File: config.mk
export PLATFORM = ihp-sg13g2
export DESIGN_NAME = hamming_weight_acc
export DESIGN_NICKNAME = d
export VERILOG_FILES = /design/src/rtl/hamming_weight_acc_pkg.sv /design/src/rtl/hamming_weight_acc_popcount.sv /design/src/rtl/hamming_weight_acc.sv
export SDC_FILE = /design/constraint.sdc
export NUM_CORES = 1
export LEC_CHECK = 0
export ABC_AREA = 1
export BUFFER_PORTS_ARGS = -buffer_cell sg13g2_buf_2
export CORE_ASPECT_RATIO = 1.2
export CORE_MARGIN = 24
export CORE_UTILIZATION = 40
export CTS_BUF_LIST = sg13g2_buf_2 sg13g2_buf_4 sg13g2_buf_8
export DETAILED_ROUTE_END_ITERATION = 7
export GPL_TIMING_DRIVEN = 0
export PLACE_DENSITY = 0.63
export REMOVE_ABC_BUFFERS = 1
export SYNTH_ARGS = -nofsm -noshare
export SYNTH_HDL_FRONTEND = slang
export SYNTH_HIERARCHICAL = 1
export SYNTH_SLANG_ARGS = --single-unit
File: constraint.sdc
create_clock -name clk -period 1.6 [get_ports clk]
set_input_delay 0.48 -clock clk [delete_from_list [all_inputs] [get_ports clk]]
set_output_delay 0.48 -clock clk [all_outputs]
set_load 0.01 [all_outputs]
File: src/rtl/hamming_weight_acc_pkg.sv
// Shared definitions for the Hamming-weight engine: FSM encodings and
// constant helper functions used to size the datapath and vet parameters.
package hamming_weight_acc_pkg;

    localparam logic [1:0] ST_IDLE  = 2'd0;
    localparam logic [1:0] ST_COUNT = 2'd1;
    localparam logic [1:0] ST_DONE  = 2'd2;

    // Ceiling log2, usable in constant expressions.
    function automatic int clog2(input int value);
        int result;
        int remain;
        result = 0;
        remain = value - 1;
        while (remain > 0) begin
            result = result + 1;
            remain = remain >> 1;
        end
        return result;
    endfunction

    // Chunk index register width; kept at least one bit so NCHUNK=1 still builds.
    function automatic int idx_width(input int nchunk);
        return (nchunk > 1) ? clog2(nchunk) : 1;
    endfunction

    // Word must split evenly into chunks, and the weight/total registers
    // must be able to hold a full-word count.
    function automatic bit params_legal(input int data_width,
                                        input int chunk_width,
                                        input int weight_width,
                                        input int acc_width);
        bit ok;
        ok = 1'b1;
        if (chunk_width < 1 || data_width < chunk_width)  ok = 1'b0;
        if (chunk_width > 0 && (data_width % chunk_width) != 0) ok = 1'b0;
        if (weight_width < clog2(data_width + 1))          ok = 1'b0;
        if (acc_width < weight_width)                      ok = 1'b0;
        return ok;
    endfunction

endpackage

File: src/rtl/hamming_weight_acc_popcount.sv
// Combinational population count of a small word; used on one chunk per cycle.
module hamming_weight_acc_popcount #(
    parameter int DATA_WIDTH   = 4,
    parameter int WEIGHT_WIDTH = 3
) (
    input  logic [DATA_WIDTH-1:0]   data_i,
    output logic [WEIGHT_WIDTH-1:0] weight_o
);

    // Ripple sum of the individual bits.
    always_comb begin
        weight_o = '0;
        for (int i = 0; i < DATA_WIDTH; i++) begin
            weight_o = weight_o + WEIGHT_WIDTH'(data_i[i]);
        end
    end

endmodule

File: src/rtl/hamming_weight_acc.sv
// Sequential Hamming-weight engine: counts a word CHUNK_WIDTH bits per cycle
// behind valid/ready handshakes, reports parity, and keeps a saturating
// running total of weights for words flagged with accumulate.
module hamming_weight_acc
    import hamming_weight_acc_pkg::*;
#(
    parameter int DATA_WIDTH   = 8,
    parameter int CHUNK_WIDTH  = 4,
    parameter int WEIGHT_WIDTH = 4,
    parameter int ACC_WIDTH    = 16
) (
    input  logic                    clk,
    input  logic                    nReset,
    input  logic                    inValid,
    output logic                    inReady,
    input  logic [DATA_WIDTH-1:0]   dataIn,
    input  logic                    accumulate,
    output logic                    outValid,
    input  logic                    outReady,
    output logic [WEIGHT_WIDTH-1:0] hammingWeight,
    output logic                    parity,
    input  logic                    clear,
    output logic [ACC_WIDTH-1:0]    accWeight,
    output logic                    accOverflow
);

    localparam int NCHUNK = DATA_WIDTH / CHUNK_WIDTH;
    localparam int IDX_W  = idx_width(NCHUNK);
    localparam int CW_W   = clog2(CHUNK_WIDTH + 1);

    localparam logic [IDX_W-1:0]     LAST_IDX = IDX_W'(NCHUNK - 1);
    localparam logic [ACC_WIDTH-1:0] ACC_MAX  = '1;

    if (!params_legal(DATA_WIDTH, CHUNK_WIDTH, WEIGHT_WIDTH, ACC_WIDTH)) begin : g_param_check
        $error("hamming_weight_acc: illegal DATA/CHUNK/WEIGHT/ACC width combination");
    end

    logic [1:0]              state_q,      state_d;
    logic [DATA_WIDTH-1:0]   data_q,       data_d;
    logic                    acc_en_q,     acc_en_d;
    logic [IDX_W-1:0]        idx_q,        idx_d;
    logic [WEIGHT_WIDTH-1:0] partial_q,    partial_d;
    logic [WEIGHT_WIDTH-1:0] weight_q,     weight_d;
    logic [ACC_WIDTH-1:0]    acc_weight_q, acc_weight_d;
    logic                    acc_ovf_q,    acc_ovf_d;

    logic [CHUNK_WIDTH-1:0]  chunk;
    logic [CW_W-1:0]         chunk_weight;
    logic [WEIGHT_WIDTH-1:0] partial_sum;
    logic [ACC_WIDTH:0]      acc_sum;
    logic                    out_hs;

    // Pick the chunk addressed by the index; chunk 0 holds the LSBs.
    always_comb begin
        chunk = '0;
        for (int c = 0; c < NCHUNK; c++) begin
            if (idx_q == IDX_W'(c)) begin
                chunk = data_q[c*CHUNK_WIDTH +: CHUNK_WIDTH];
            end
        end
    end

    hamming_weight_acc_popcount #(
        .DATA_WIDTH   (CHUNK_WIDTH),
        .WEIGHT_WIDTH (CW_W)
    ) u_chunk_count (
        .data_i   (chunk),
        .weight_o (chunk_weight)
    );

    assign partial_sum = partial_q + WEIGHT_WIDTH'(chunk_weight);
    assign out_hs      = (state_q == ST_DONE) && outReady;

    // FSM and counting datapath; the result register only updates on the
    // final chunk so the outputs hold between words.
    always_comb begin
        state_d   = state_q;
        data_d    = data_q;
        acc_en_d  = acc_en_q;
        idx_d     = idx_q;
        partial_d = partial_q;
        weight_d  = weight_q;
        case (state_q)
            ST_IDLE: begin
                if (inValid) begin
                    data_d    = dataIn;
                    acc_en_d  = accumulate;
                    idx_d     = '0;
                    partial_d = '0;
                    state_d   = ST_COUNT;
                end
            end
            ST_COUNT: begin
                if (idx_q == LAST_IDX) begin
                    weight_d = partial_sum;
                    state_d  = ST_DONE;
                end else begin
                    partial_d = partial_sum;
                    idx_d     = idx_q + 1'b1;
                end
            end
            ST_DONE: begin
                if (outReady) begin
                    state_d = ST_IDLE;
                end
            end
            default: begin
                state_d = ST_IDLE;
            end
        endcase
    end

    // Saturating running total; clear takes priority over a same-edge add,
    // and a sum that would exceed the maximum pins it and flags overflow.
    always_comb begin
        acc_sum      = {1'b0, acc_weight_q} + (ACC_WIDTH+1)'(weight_q);
        acc_weight_d = acc_weight_q;
        acc_ovf_d    = acc_ovf_q;
        if (clear) begin
            acc_weight_d = '0;
            acc_ovf_d    = 1'b0;
        end else if (out_hs && acc_en_q) begin
            if (acc_sum[ACC_WIDTH]) begin
                acc_weight_d = ACC_MAX;
                acc_ovf_d    = 1'b1;
            end else begin
                acc_weight_d = acc_sum[ACC_WIDTH-1:0];
            end
        end
    end

    // State registers; reset aborts any in-flight word.
    always_ff @(posedge clk or negedge nReset) begin
        if (!nReset) begin
            state_q      <= ST_IDLE;
            data_q       <= '0;
            acc_en_q     <= 1'b0;
            idx_q        <= '0;
            partial_q    <= '0;
            weight_q     <= '0;
            acc_weight_q <= '0;
            acc_ovf_q    <= 1'b0;
        end else begin
            state_q      <= state_d;
            data_q       <= data_d;
            acc_en_q     <= acc_en_d;
            idx_q        <= idx_d;
            partial_q    <= partial_d;
            weight_q     <= weight_d;
            acc_weight_q <= acc_weight_d;
            acc_ovf_q    <= acc_ovf_d;
        end
    end

    assign inReady       = (state_q == ST_IDLE);
    assign outValid      = (state_q == ST_DONE);
    assign hammingWeight = weight_q;
    assign parity        = weight_q[0];
    assign accWeight     = acc_weight_q;
    assign accOverflow   = acc_ovf_q;

endmodule

==> flow_summary.ini, run 1 <==
[outcome]
status = finished, violations left
violations = setup timing

[synthesis]
yosysTopAreaCellShare_pct = 50.6
synthCells = 223
synth_comb_area_leader = simple AND/OR/NAND/NOR gates
ys_top_cells_by_count = dfrbpq_1, inv_1, o21ai_1, nand2_1, mux2_1
avgSynthCellArea_sq_um = 16.1
synth_area_leaders = dfrbpq_1, mux2_1, o21ai_1, nand2_1, inv_1
synth_compound_area_share_pct = 12.2
muxShareOfSynthArea_pct = 8.10
synth.yosys.seq_area_share_pct = 50.6
synth_area_sq_um = 3580
yosysMostFrequentCell = dfrbpq_1
yosysWarnings = 4
ys_types = 26
synthFlopType = dfrbpq_1
synth_xor_xnor_area_share_pct = 5.27
yosysTopAreaCell = dfrbpq_1
synthSimpleGateAreaFrac_pct = 16.9
ys_seq_elements = 37

[routing]
drc_errors = 0
viasPerCell = 5.42
route.metal4.wl_um = 321
vias = 1767
metal3WireLength_mm = 2.87
wl_mm = 7.28
dr.pass1.iters = 4
wl_per_cell_um = 22.3
wl_metal2_mm = 4.08
dr.first_iter.drc_count = 98
ant_nets = 0

[finish]
layout-drive-gt1-share_pct = 25.2
post-route-util_pct = 53.5
n_antenna_cell = 0
syn_to_final_growth_pct = 26.9
nNetsFinal = 339

[worst_setup_path]
path_buf_inv = 2
endpoint = accWeight[5]
critPathKind = flip-flop to flip-flop
r2r-end = accWeight[5]
worstPathCellList = nand2_2 -> o21ai_1 -> nand2_2 -> nand2_2 -> nand2_2 -> nand2_2 -> nand3_1 -> nor3_2 -> nand3_1 -> nor3_2 -> inv_2 -> nor2b_2 -> buf_8 -> o21ai_1 -> o21ai_1
crit_arrival_ps = 1750
cpPeakStageDelay_ps = 190
start_kind = flip-flop
r2r_cells = 15
cp_max_fo = 8
required_ps = 1690
startpoint = hammingWeight[0]
crit_path_frequent_cell = nand2_2
r2r-start = hammingWeight[0]
r2r_slack_ps = -60
critPathTopFamily = simple AND/OR/NAND/NOR gates
cp.depth = 15
endpoint_kind = flip-flop
cp_slowest_cell = dfrbpq_2

[global_route]
grt_usage_pct = 5.22
grt_antenna_before_repair = 0
grt_max_degree = 9
grt_pass1_vias = 1821
grt_first_pass_wirelength_mm = 11.8
overflow = 0

[die]
start_util_pct = 42.2
die_area_sq_um = 20400
core-area_sq_um = 8490
die_width_um = 134
pin_count = 38
nWellTaps = 0
rows = 26
die_h_um = 152

[worst_hold_path]
hold_class = flip-flop to flip-flop

[placement]
post-dp-hpwl_mm = 5.15
portBuffers = 37
place_congestion = 0.519
pre_cts_ws_ps = -506

[clocking]
cts_buffers = 9
clock_latency_ps = 220
htree_levels = 3
path_clk_slew_ps = 40
cts_buffer_depth = 2
holdBufCountCts = 0
cts-root-buf = buf_4
cts_tree = built
cts.sinks = 37

[power]
ir_worst_vdd_mv = 6.63
powerDensity_nw_per_um2 = 700
leakage_nw = 269

[sta]
max_slew.worst_pin.slew_ps = 304
period_share_pct = 104
drv_fanout = 0
drv_slew = 0
fin_ws_ps = -64.3
report.final.hold_viol_count = 0
setup_viol = 16
slew_headroom_pct = 87.9
finalClockSkew_ps = 5.14
rsz0062_at_grt = true
clock.fmax_mhz = 601
min_period_ps = 1660

[job]
drv_cap = 0
[how the worst min path moves through the flow]
stage / from / end / slack (ps) / depth (start not counted)
after floorplan: accOverflow / accOverflow / 290 / 2
after global placement: accOverflow / accOverflow / 280 / 2
after detailed placement: accOverflow / accOverflow / 280 / 2
after CTS: accOverflow / accOverflow / 290 / 2
after global routing: accOverflow / accOverflow / 330 / 2
final: accWeight[14] / accWeight[14] / 300 / 2
[power by group]
group | internal [W] | total, W | switching [W]
Sequential | 0.00156 | 0.00165 | 0.0000845
Combinational | 0.000554 | 0.00111 | 0.000553
Clock | 0.000212 | 0.000427 | 0.000215
Total | 0.00233 | 0.00318 | 0.000853
[stage by stage]
step | cell area [sq um] | setup TNS [ps] | hold WS (ps) | cells | total power [W]
2_1_floorplan | 3540 | -2680 | 286 | 219 | 0.00233
3_3_place_gp | 3870 | -7700 | 277 | 256 | 0.00252
3_5_place_dp | 3960 | -7600 | 280 | 268 | 0.00256
4_1_cts | 4520 | -559 | 292 | 326 | 0.00316
5_1_grt | 4550 | -4210 | 329 | 326 | 0.00341
6_report | 4550 | -693 | 305 | 326 | 0.00318
[state kept, by name, summed over array words and instances (netlist names)]
register and count:
acc_en_q 1, state_q 2, data_q 8, accOverflow 1, idx_q 1, partial_q 4, hammingWeight 4, accWeight 16
[per-layer routing]
metal   share of wire (%)  GRT usage [%]  vias to the layer above
Metal5              0.082              0                        -
Metal1                  -              -                      963
Metal3                 39           7.55                       51
Metal2                 56           13.6                      750
Metal4                4.4          0.286                        3
[cell type report]
cell class | count | area, sq um
Fill cell | 490 | 3940
Clock buffer | 9 | 131
Multi-Input combinational cell | 146 | 1580
Sequential cell | 37 | 1820
Timing Repair Buffer | 95 | 791
Inverter | 36 | 205
Clock inverter | 3 | 16.3
[layout by cell type, fill, tap and decap left out, types with 3 or more instances in the layout]
master	count
a21oi_1	4
a21oi_2	7
buf_1	55
buf_2	38
buf_4	9
dfrbpq_1	32
dfrbpq_2	5
inv_1	36
mux2_1	15
nand2_1	27
nand2_2	10
nand3_1	10
nor2_1	8
nor2b_1	3
o21ai_1	32
xnor2_1	7
xor2_1	6
[cell families (layout without fill, tap and decap cells)]
logic type      after synthesis  in the layout
simple gates                 71             71
mux                          16             16
buf+inv                      40            143
flops                        37             37
compound gates               46             46
xor+xnor                     13             13
[worst register-to-register path, stage by stage (launching register included)]
cell,delay (ps)
dfrbpq_2,190
nand2_2,50
o21ai_1,150
nand2_2,80
nand2_2,50
nand2_2,60
nand2_2,40
nand3_1,110
nor3_2,100
nand3_1,150
nor3_2,150
inv_2,60
nor2b_2,100
buf_8,110
o21ai_1,70
o21ai_1,50
[what timing repair did]
item | 4_1_cts | 5_1_grt
cloned | 0 | 0
setup buffers | 49 | 9
pin swaps | 15 | 18
setup endpoints to repair | 21 | 23
resized for setup | 17 | 7
(Power assumes the default switching activity.)
==> run 2, diff against run 1 <==
--- a/config.mk
+++ b/config.mk
@@ -14,8 +14,6 @@
 export DETAILED_ROUTE_END_ITERATION = 7
 export GPL_TIMING_DRIVEN = 0
 export PLACE_DENSITY = 0.63
-export REMOVE_ABC_BUFFERS = 1
 export SYNTH_ARGS = -nofsm -noshare
 export SYNTH_HDL_FRONTEND = slang
-export SYNTH_HIERARCHICAL = 1
 export SYNTH_SLANG_ARGS = --single-unit
==> run 2 against run 1 <==
  * The run still ends with setup timing unresolved
  * Clock skew is 2.6 ps higher
  * Global-route usage is 0.83 points higher
  * Worst setup slack worse by 190 ps
  * Critical path depth is 1 higher
  * Largest cell class unchanged
  * Largest power group unchanged
  * Highest routed layer is now Metal4
==> flow_summary.ini, run 2 <==
[routing]
wl_per_cell_um = 23.8
drc_errors = 0
vias = 2046
ant_nets = 0
dr.first_iter.drc_count = 136
wl_mm = 8.76
dr.pass1.iters = 4
viasPerCell = 5.56

[sta]
whs_ps = 304
setup-tns-final_ps = -3750
drv_fanout = 0
rsz0062_at_grt = true
min_period_ps = 1860
max_slew.worst_pin.slew_ps = 281
finalClockSkew_ps = 7.75
period_share_pct = 116
slew_headroom_pct = 88.8
drv_slew = 0
clock.fmax_mhz = 538
setup_viol = 17
fin_ws_ps = -257
report.final.hold_viol_count = 0

[die]
core-area_sq_um = 8440
die_h_um = 152
rows = 26
pin_count = 38
start_util_pct = 42.3
die_width_um = 134
die_area_sq_um = 20300
nWellTaps = 0

[power]
p_total_w = 0.00364
ir_worst_vdd_mv = 7.95
leakage_nw = 248
powerDensity_nw_per_um2 = 734

[synthesis]
synthFlopType = dfrbpq_1
yosysMostFrequentCell = nand2_1
yosysTopAreaCellShare_pct = 50.7
synth.yosys.seq_area_share_pct = 50.7
avgSynthCellArea_sq_um = 15.4
synthCells = 232
ys_types = 25
yosysTopAreaCell = dfrbpq_1
ys_top_cells_by_count = nand2_1, dfrbpq_1, inv_1, nor2_1, nand3_1
synth_area_sq_um = 3570
syn-num-nets = 246
ys_seq_elements = 37
yosysWarnings = 1
synth_area_leaders = dfrbpq_1, nand2_1, mux2_1, nand3_1, inv_1

[clocking]
cts.sinks = 37
cts-root-buf = buf_4
cts_buffers = 9
cts_tree = built
clock_latency_ps = 230
path_clk_slew_ps = 50
htree_levels = 3
holdBufCountCts = 0
cts_buffer_depth = 2

[finish]
final_common_cell = buf_1
fill_cells = 468
stdcell_area_sq_um = 4960
layout-drive-gt1-share_pct = 28.8
largest_reg_flops = 16
n_antenna_cell = 0
final_cell_mix = buf_1, buf_2, inv_1
nNetsFinal = 377
syn_to_final_growth_pct = 38.8

[outcome]
violations = setup timing
status = finished, violations left

[worst_setup_path]
critPathKind = flip-flop to flip-flop
startpoint = accWeight[1]
r2r-start = accWeight[1]
r2r_cells = 16
r2r_slack_ps = -260
start_kind = flip-flop
r2r-end = accWeight[12]
endpoint_kind = flip-flop
required_ps = 1700
crit_arrival_ps = 1960
cp_max_fo = 8
endpoint = accWeight[12]

[global_route]
grt_first_pass_wirelength_mm = 13.5
grt_pass1_vias = 2117
grt_max_degree = 9
grt_usage_pct = 6.05
overflow = 0
grt_antenna_before_repair = 0

[job]
drv_cap = 0

[placement]
post-dp-hpwl_mm = 5.31
placed_area_sq_um = 3990
portBuffers = 37
place_congestion = 0.510

[worst_hold_path]
hold_class = flip-flop to flip-flop
## run 2: changes by cell type after synthesis, moves of 3 or more
| cell | before | now |
|---|---|---|
| o21ai_1 | 32 | 14 |
| nor2_1 | 10 | 21 |
| nand2_1 | 30 | 39 |
| nand3_1 | 10 | 18 |
| mux2_1 | 16 | 9 |
| nor3_1 | 0 | 6 |
| a22oi_1 | 2 | 6 |
| inv_1 | 33 | 29 |
| a21oi_1 | 9 | 12 |
| nand2b_1 | 2 | 5 |
| nand4_1 | 1 | 4 |
## run 2: worst max-delay path, stage by stage, from the launching register on
cell	delay [ps]
dfrbpq_2	220
nor2_2	50
o21ai_1	160
nand2_2	90
nand2_2	50
nand2_2	50
nand2_2	50
nand4_1	150
nor3_2	120
nand4_1	120
buf_2	120
nor3_2	100
nand4_1	140
buf_4	120
buf_8	80
buf_16	80
nand2_2	30
## run 2: stage by stage
stage	setup slack, ps	std cells	util, %
floorplan	-32.0	232	-
global placement	-265	269	46.4
detailed placement	-463	279	47.2
CTS	-112	366	56.2
global route	-349	368	58.7
finish	-257	368	58.7
## run 2: kinds of logic after synthesis
family / after synthesis / share of synthesized area, %
compound gates: 33 / 8.78
simple gates: 111 / 26.4
buf+inv: 33 / 5.89
xor+xnor: 9 / 3.66
flops: 37 / 50.7
mux: 9 / 4.57
## run 2: final cells by class
cell class / instances / area (sq um) / area share [%]
Buffer: 4 / 52.6 / 1.06
Clock buffer: 13 / 167 / 3.37
Clock inverter: 3 / 16.3 / 0.329
Inverter: 29 / 160 / 3.22
Multi-Input combinational cell: 162 / 1670 / 33.6
Sequential cell: 37 / 1830 / 36.8
Timing Repair Buffer: 120 / 1070 / 21.6
## run 2: per-layer routing
metal	vias to the layer above	part of all wire, %	routed length, um	track usage (%)
Metal1	1060	-	-	-
Metal2	900	52	4520	14.6
Metal3	86	40	3480	8.66
Metal4	0	8.8	768	1.72
Metal5	-	0	0	0
## run 2: what timing repair did
| action | 4_1_cts | 5_1_grt |
|---|---|---|
| resized for setup | 11 | 36 |
| setup buffers | 75 | 13 |
| endpoints found under the setup margin | 18 | 23 |
| pin swaps | 11 | 16 |
## run 2: worst min-delay path by stage
stage / from / endpoint / slack, ps / cells past startpoint
2_1_floorplan: data_q[4] / data_q[4] / 270 / 2
3_3_place_gp: data_q[1] / data_q[1] / 280 / 2
3_5_place_dp: accOverflow / accOverflow / 290 / 2
4_1_cts: accOverflow / accOverflow / 300 / 2
5_1_grt: accOverflow / accOverflow / 320 / 2
6_report: accOverflow / accOverflow / 300 / 2
## run 2: where the power goes
part	total, W	switching, W	internal, W
clock network	0.000493	0.000234	0.000259
logic	0.00145	0.000780	0.000668
registers	0.00170	0.000109	0.00159
==> run 3, diff against run 2 <==
--- a/config.mk
+++ b/config.mk
@@ -6,14 +6,14 @@
 export NUM_CORES = 1
 export LEC_CHECK = 0
 export ABC_AREA = 1
-export BUFFER_PORTS_ARGS = -buffer_cell sg13g2_buf_2
 export CORE_ASPECT_RATIO = 1.2
 export CORE_MARGIN = 24
 export CORE_UTILIZATION = 40
 export CTS_BUF_LIST = sg13g2_buf_2 sg13g2_buf_4 sg13g2_buf_8
 export DETAILED_ROUTE_END_ITERATION = 7
+export DONT_BUFFER_PORTS = 1
 export GPL_TIMING_DRIVEN = 0
-export PLACE_DENSITY = 0.63
+export PLACE_DENSITY = 0.58
 export SYNTH_ARGS = -nofsm -noshare
 export SYNTH_HDL_FRONTEND = slang
 export SYNTH_SLANG_ARGS = --single-unit
==> run 3 against run 2 <==
  * The flow still finishes with violations (setup timing)
  * Critical path type unchanged
  * Critical path depth is the same
  * Clock power shrank 12%
  * Sequential power is essentially flat
  * Wire length shrank 22%
  * Via count shrank 22%
  * Count of clock-buffer cells in the layout shrank 4
  * Worst setup slack gained 110 ps
  * First-iteration DRC count shrank 18%
  * Cell area shrank 19%
  * Critical endpoint is now accOverflow
  * Register-to-register slack gained 110 ps
==> flow_summary.ini, run 3 (synthesis gave the netlist of run 2 again) <==
[routing]
metal3WireLength_mm = 2.88
wl_per_cell_um = 25.3
vias = 1594
wl_mm = 6.82
wl_metal2_mm = 3.82
dr.first_iter.drc_count = 111
viasPerCell = 5.90
route.metal4.wl_um = 127
drc_errors = 0
ant_nets = 0
dr.pass1.iters = 4

[finish]
layout-drive-gt1-share_pct = 17.0
largest_reg_flops = 16
final_cell_mix = inv_1, dfrbpq_1, nand2_1
n_antenna_cell = 0
multi_input_area_sq_um = 1630
stdcell_area_sq_um = 4040
syn_to_final_growth_pct = 13.0
nNetsFinal = 283
register_area_sq_um = 1820
fill_cells = 526

[sta]
setup_viol = 17
drv_fanout = 0
whs_ps = 294
drv_slew = 0
slew_headroom_pct = 89.2
fin_ws_ps = -148
rsz0062_at_grt = true
max_slew.worst_pin.slew_ps = 270
period_share_pct = 109
finalClockSkew_ps = 6.62
min_period_ps = 1750
clock.fmax_mhz = 572
report.final.hold_viol_count = 0

[worst_setup_path]
start_kind = flip-flop
cp_slowest_cell = dfrbpq_2
cpPeakStageDelay_ps = 240
endpoint_kind = flip-flop
worstPathCellList = nand2_2 -> o21ai_1 -> nand2_2 -> nand2_2 -> nand2_2 -> nand2_2 -> nand4_1 -> nor3_2 -> nand4_1 -> buf_2 -> nor3_2 -> nand4_1 -> buf_4 -> buf_8 -> buf_16 -> nand2_2
cp_max_fo = 8
cp.depth = 16
endpoint = accOverflow
crit_path_frequent_cell = nand2_2
r2r_slack_ps = -150
r2r-start = hammingWeight[0]
crit_arrival_ps = 1860
path_buf_inv = 4
critPathTopFamily = simple AND/OR/NAND/NOR gates
r2r_cells = 16
required_ps = 1710
critPathKind = flip-flop to flip-flop
r2r-end = accOverflow
startpoint = hammingWeight[0]

[power]
ir_worst_vdd_mv = 8.48
switching_share_pct = 30.1
powerDensity_nw_per_um2 = 804
internal-power_w = 0.00227
p_total_w = 0.00325
power.switching_w = 0.000976
pwr-share-comb_pct = 33.8
leakage_nw = 289
power_frac_clock_pct = 13.4
pwr-share-seq_pct = 52.8

[placement]
post-dp-hpwl_mm = 4.70
place_congestion = 0.515
portBuffers = 0
placed_area_sq_um = 3610

[worst_hold_path]
hold_class = flip-flop to flip-flop

[outcome]
status = finished, violations left
violations = setup timing

[clocking]
htree_levels = 3
cts_buffer_depth = 2
cts.sinks = 37
cts_buffers = 9
holdBufCountCts = 0
cts_tree = built
path_clk_slew_ps = 40
clock_latency_ps = 230
cts-root-buf = buf_4

[global_route]
grt_pass1_vias = 1626
grt_usage_pct = 4.76
overflow = 0
grt_max_degree = 38
grt_antenna_before_repair = 0
grt_first_pass_wirelength_mm = 10.5

[die]
rows = 26
nWellTaps = 0
start_util_pct = 42.3
core-area_sq_um = 8440
die_h_um = 152
die_area_sq_um = 20300
die_width_um = 134
pin_count = 38

[job]
drv_cap = 0
run 3: layout make-up:
type	count	share of cell area [%]
Clock buffer	9	3.24
Sequential cell	37	45.1
Timing Repair Buffer	26	5.71
Buffer	4	1.30
Multi-Input combinational cell	162	40.3
Inverter	29	3.91
Clock inverter	3	0.404
run 3: what timing repair did:
action	in CTS	in global routing
pin swaps	10	11
gates resized for setup	11	11
endpoints found under the setup margin	17	23
setup buffers	21	4
run 3: per-stage QoR:
stage	setup TNS, ps	cells	utilization [%]	setup WS [ps]
after floorplan	-306	232	-	-32.0
after global placement	-4120	232	42.4	-290
after detailed placement	-5470	236	42.7	-458
after CTS	-2410	268	47.1	-160
after global routing	-5650	270	47.8	-338
final	-2120	270	47.8	-148
run 3: layer usage:
metal   track usage (%)  vias up  share of wire [%]
Metal4                0        0                1.9
Metal1                -      866                  -
Metal5                0        -                  0
Metal2             12.0      695                 56
Metal3             7.44       33                 42
run 3: power by group through the flow:
stage	clock, W	combinational [W]	sequential (W)
after floorplan	0	0.000790	0.00169
after global placement	0	0.000922	0.00173
after detailed placement	0	0.000944	0.00173
after CTS	0.000452	0.000947	0.00172
after global routing	0.000494	0.00123	0.00174
final	0.000435	0.00110	0.00171
run 3: how the worst min path moves through the flow:
stage | slack [ps] | depth (start not counted) | to | startpoint
after floorplan | 270 | 2 | data_q[4] | data_q[4]
after global placement | 280 | 2 | data_q[1] | data_q[1]
after detailed placement | 290 | 2 | data_q[1] | data_q[1]
after CTS | 290 | 1 | accWeight[15] | clear
after global routing | 270 | 1 | accWeight[15] | clear
final | 290 | 2 | data_q[1] | data_q[1]
run 3: worst reg2reg max path, stage delays in order (launching register included):
cell and delay, ps:
dfrbpq_2 240, nand2_2 70, o21ai_1 140, nand2_2 80, nand2_2 50, nand2_2 50
nand2_2 40, nand4_1 130, nor3_2 130, nand4_1 110, buf_2 120, nor3_2 80
nand4_1 110, buf_4 110, buf_8 80, buf_16 70, nand2_2 30
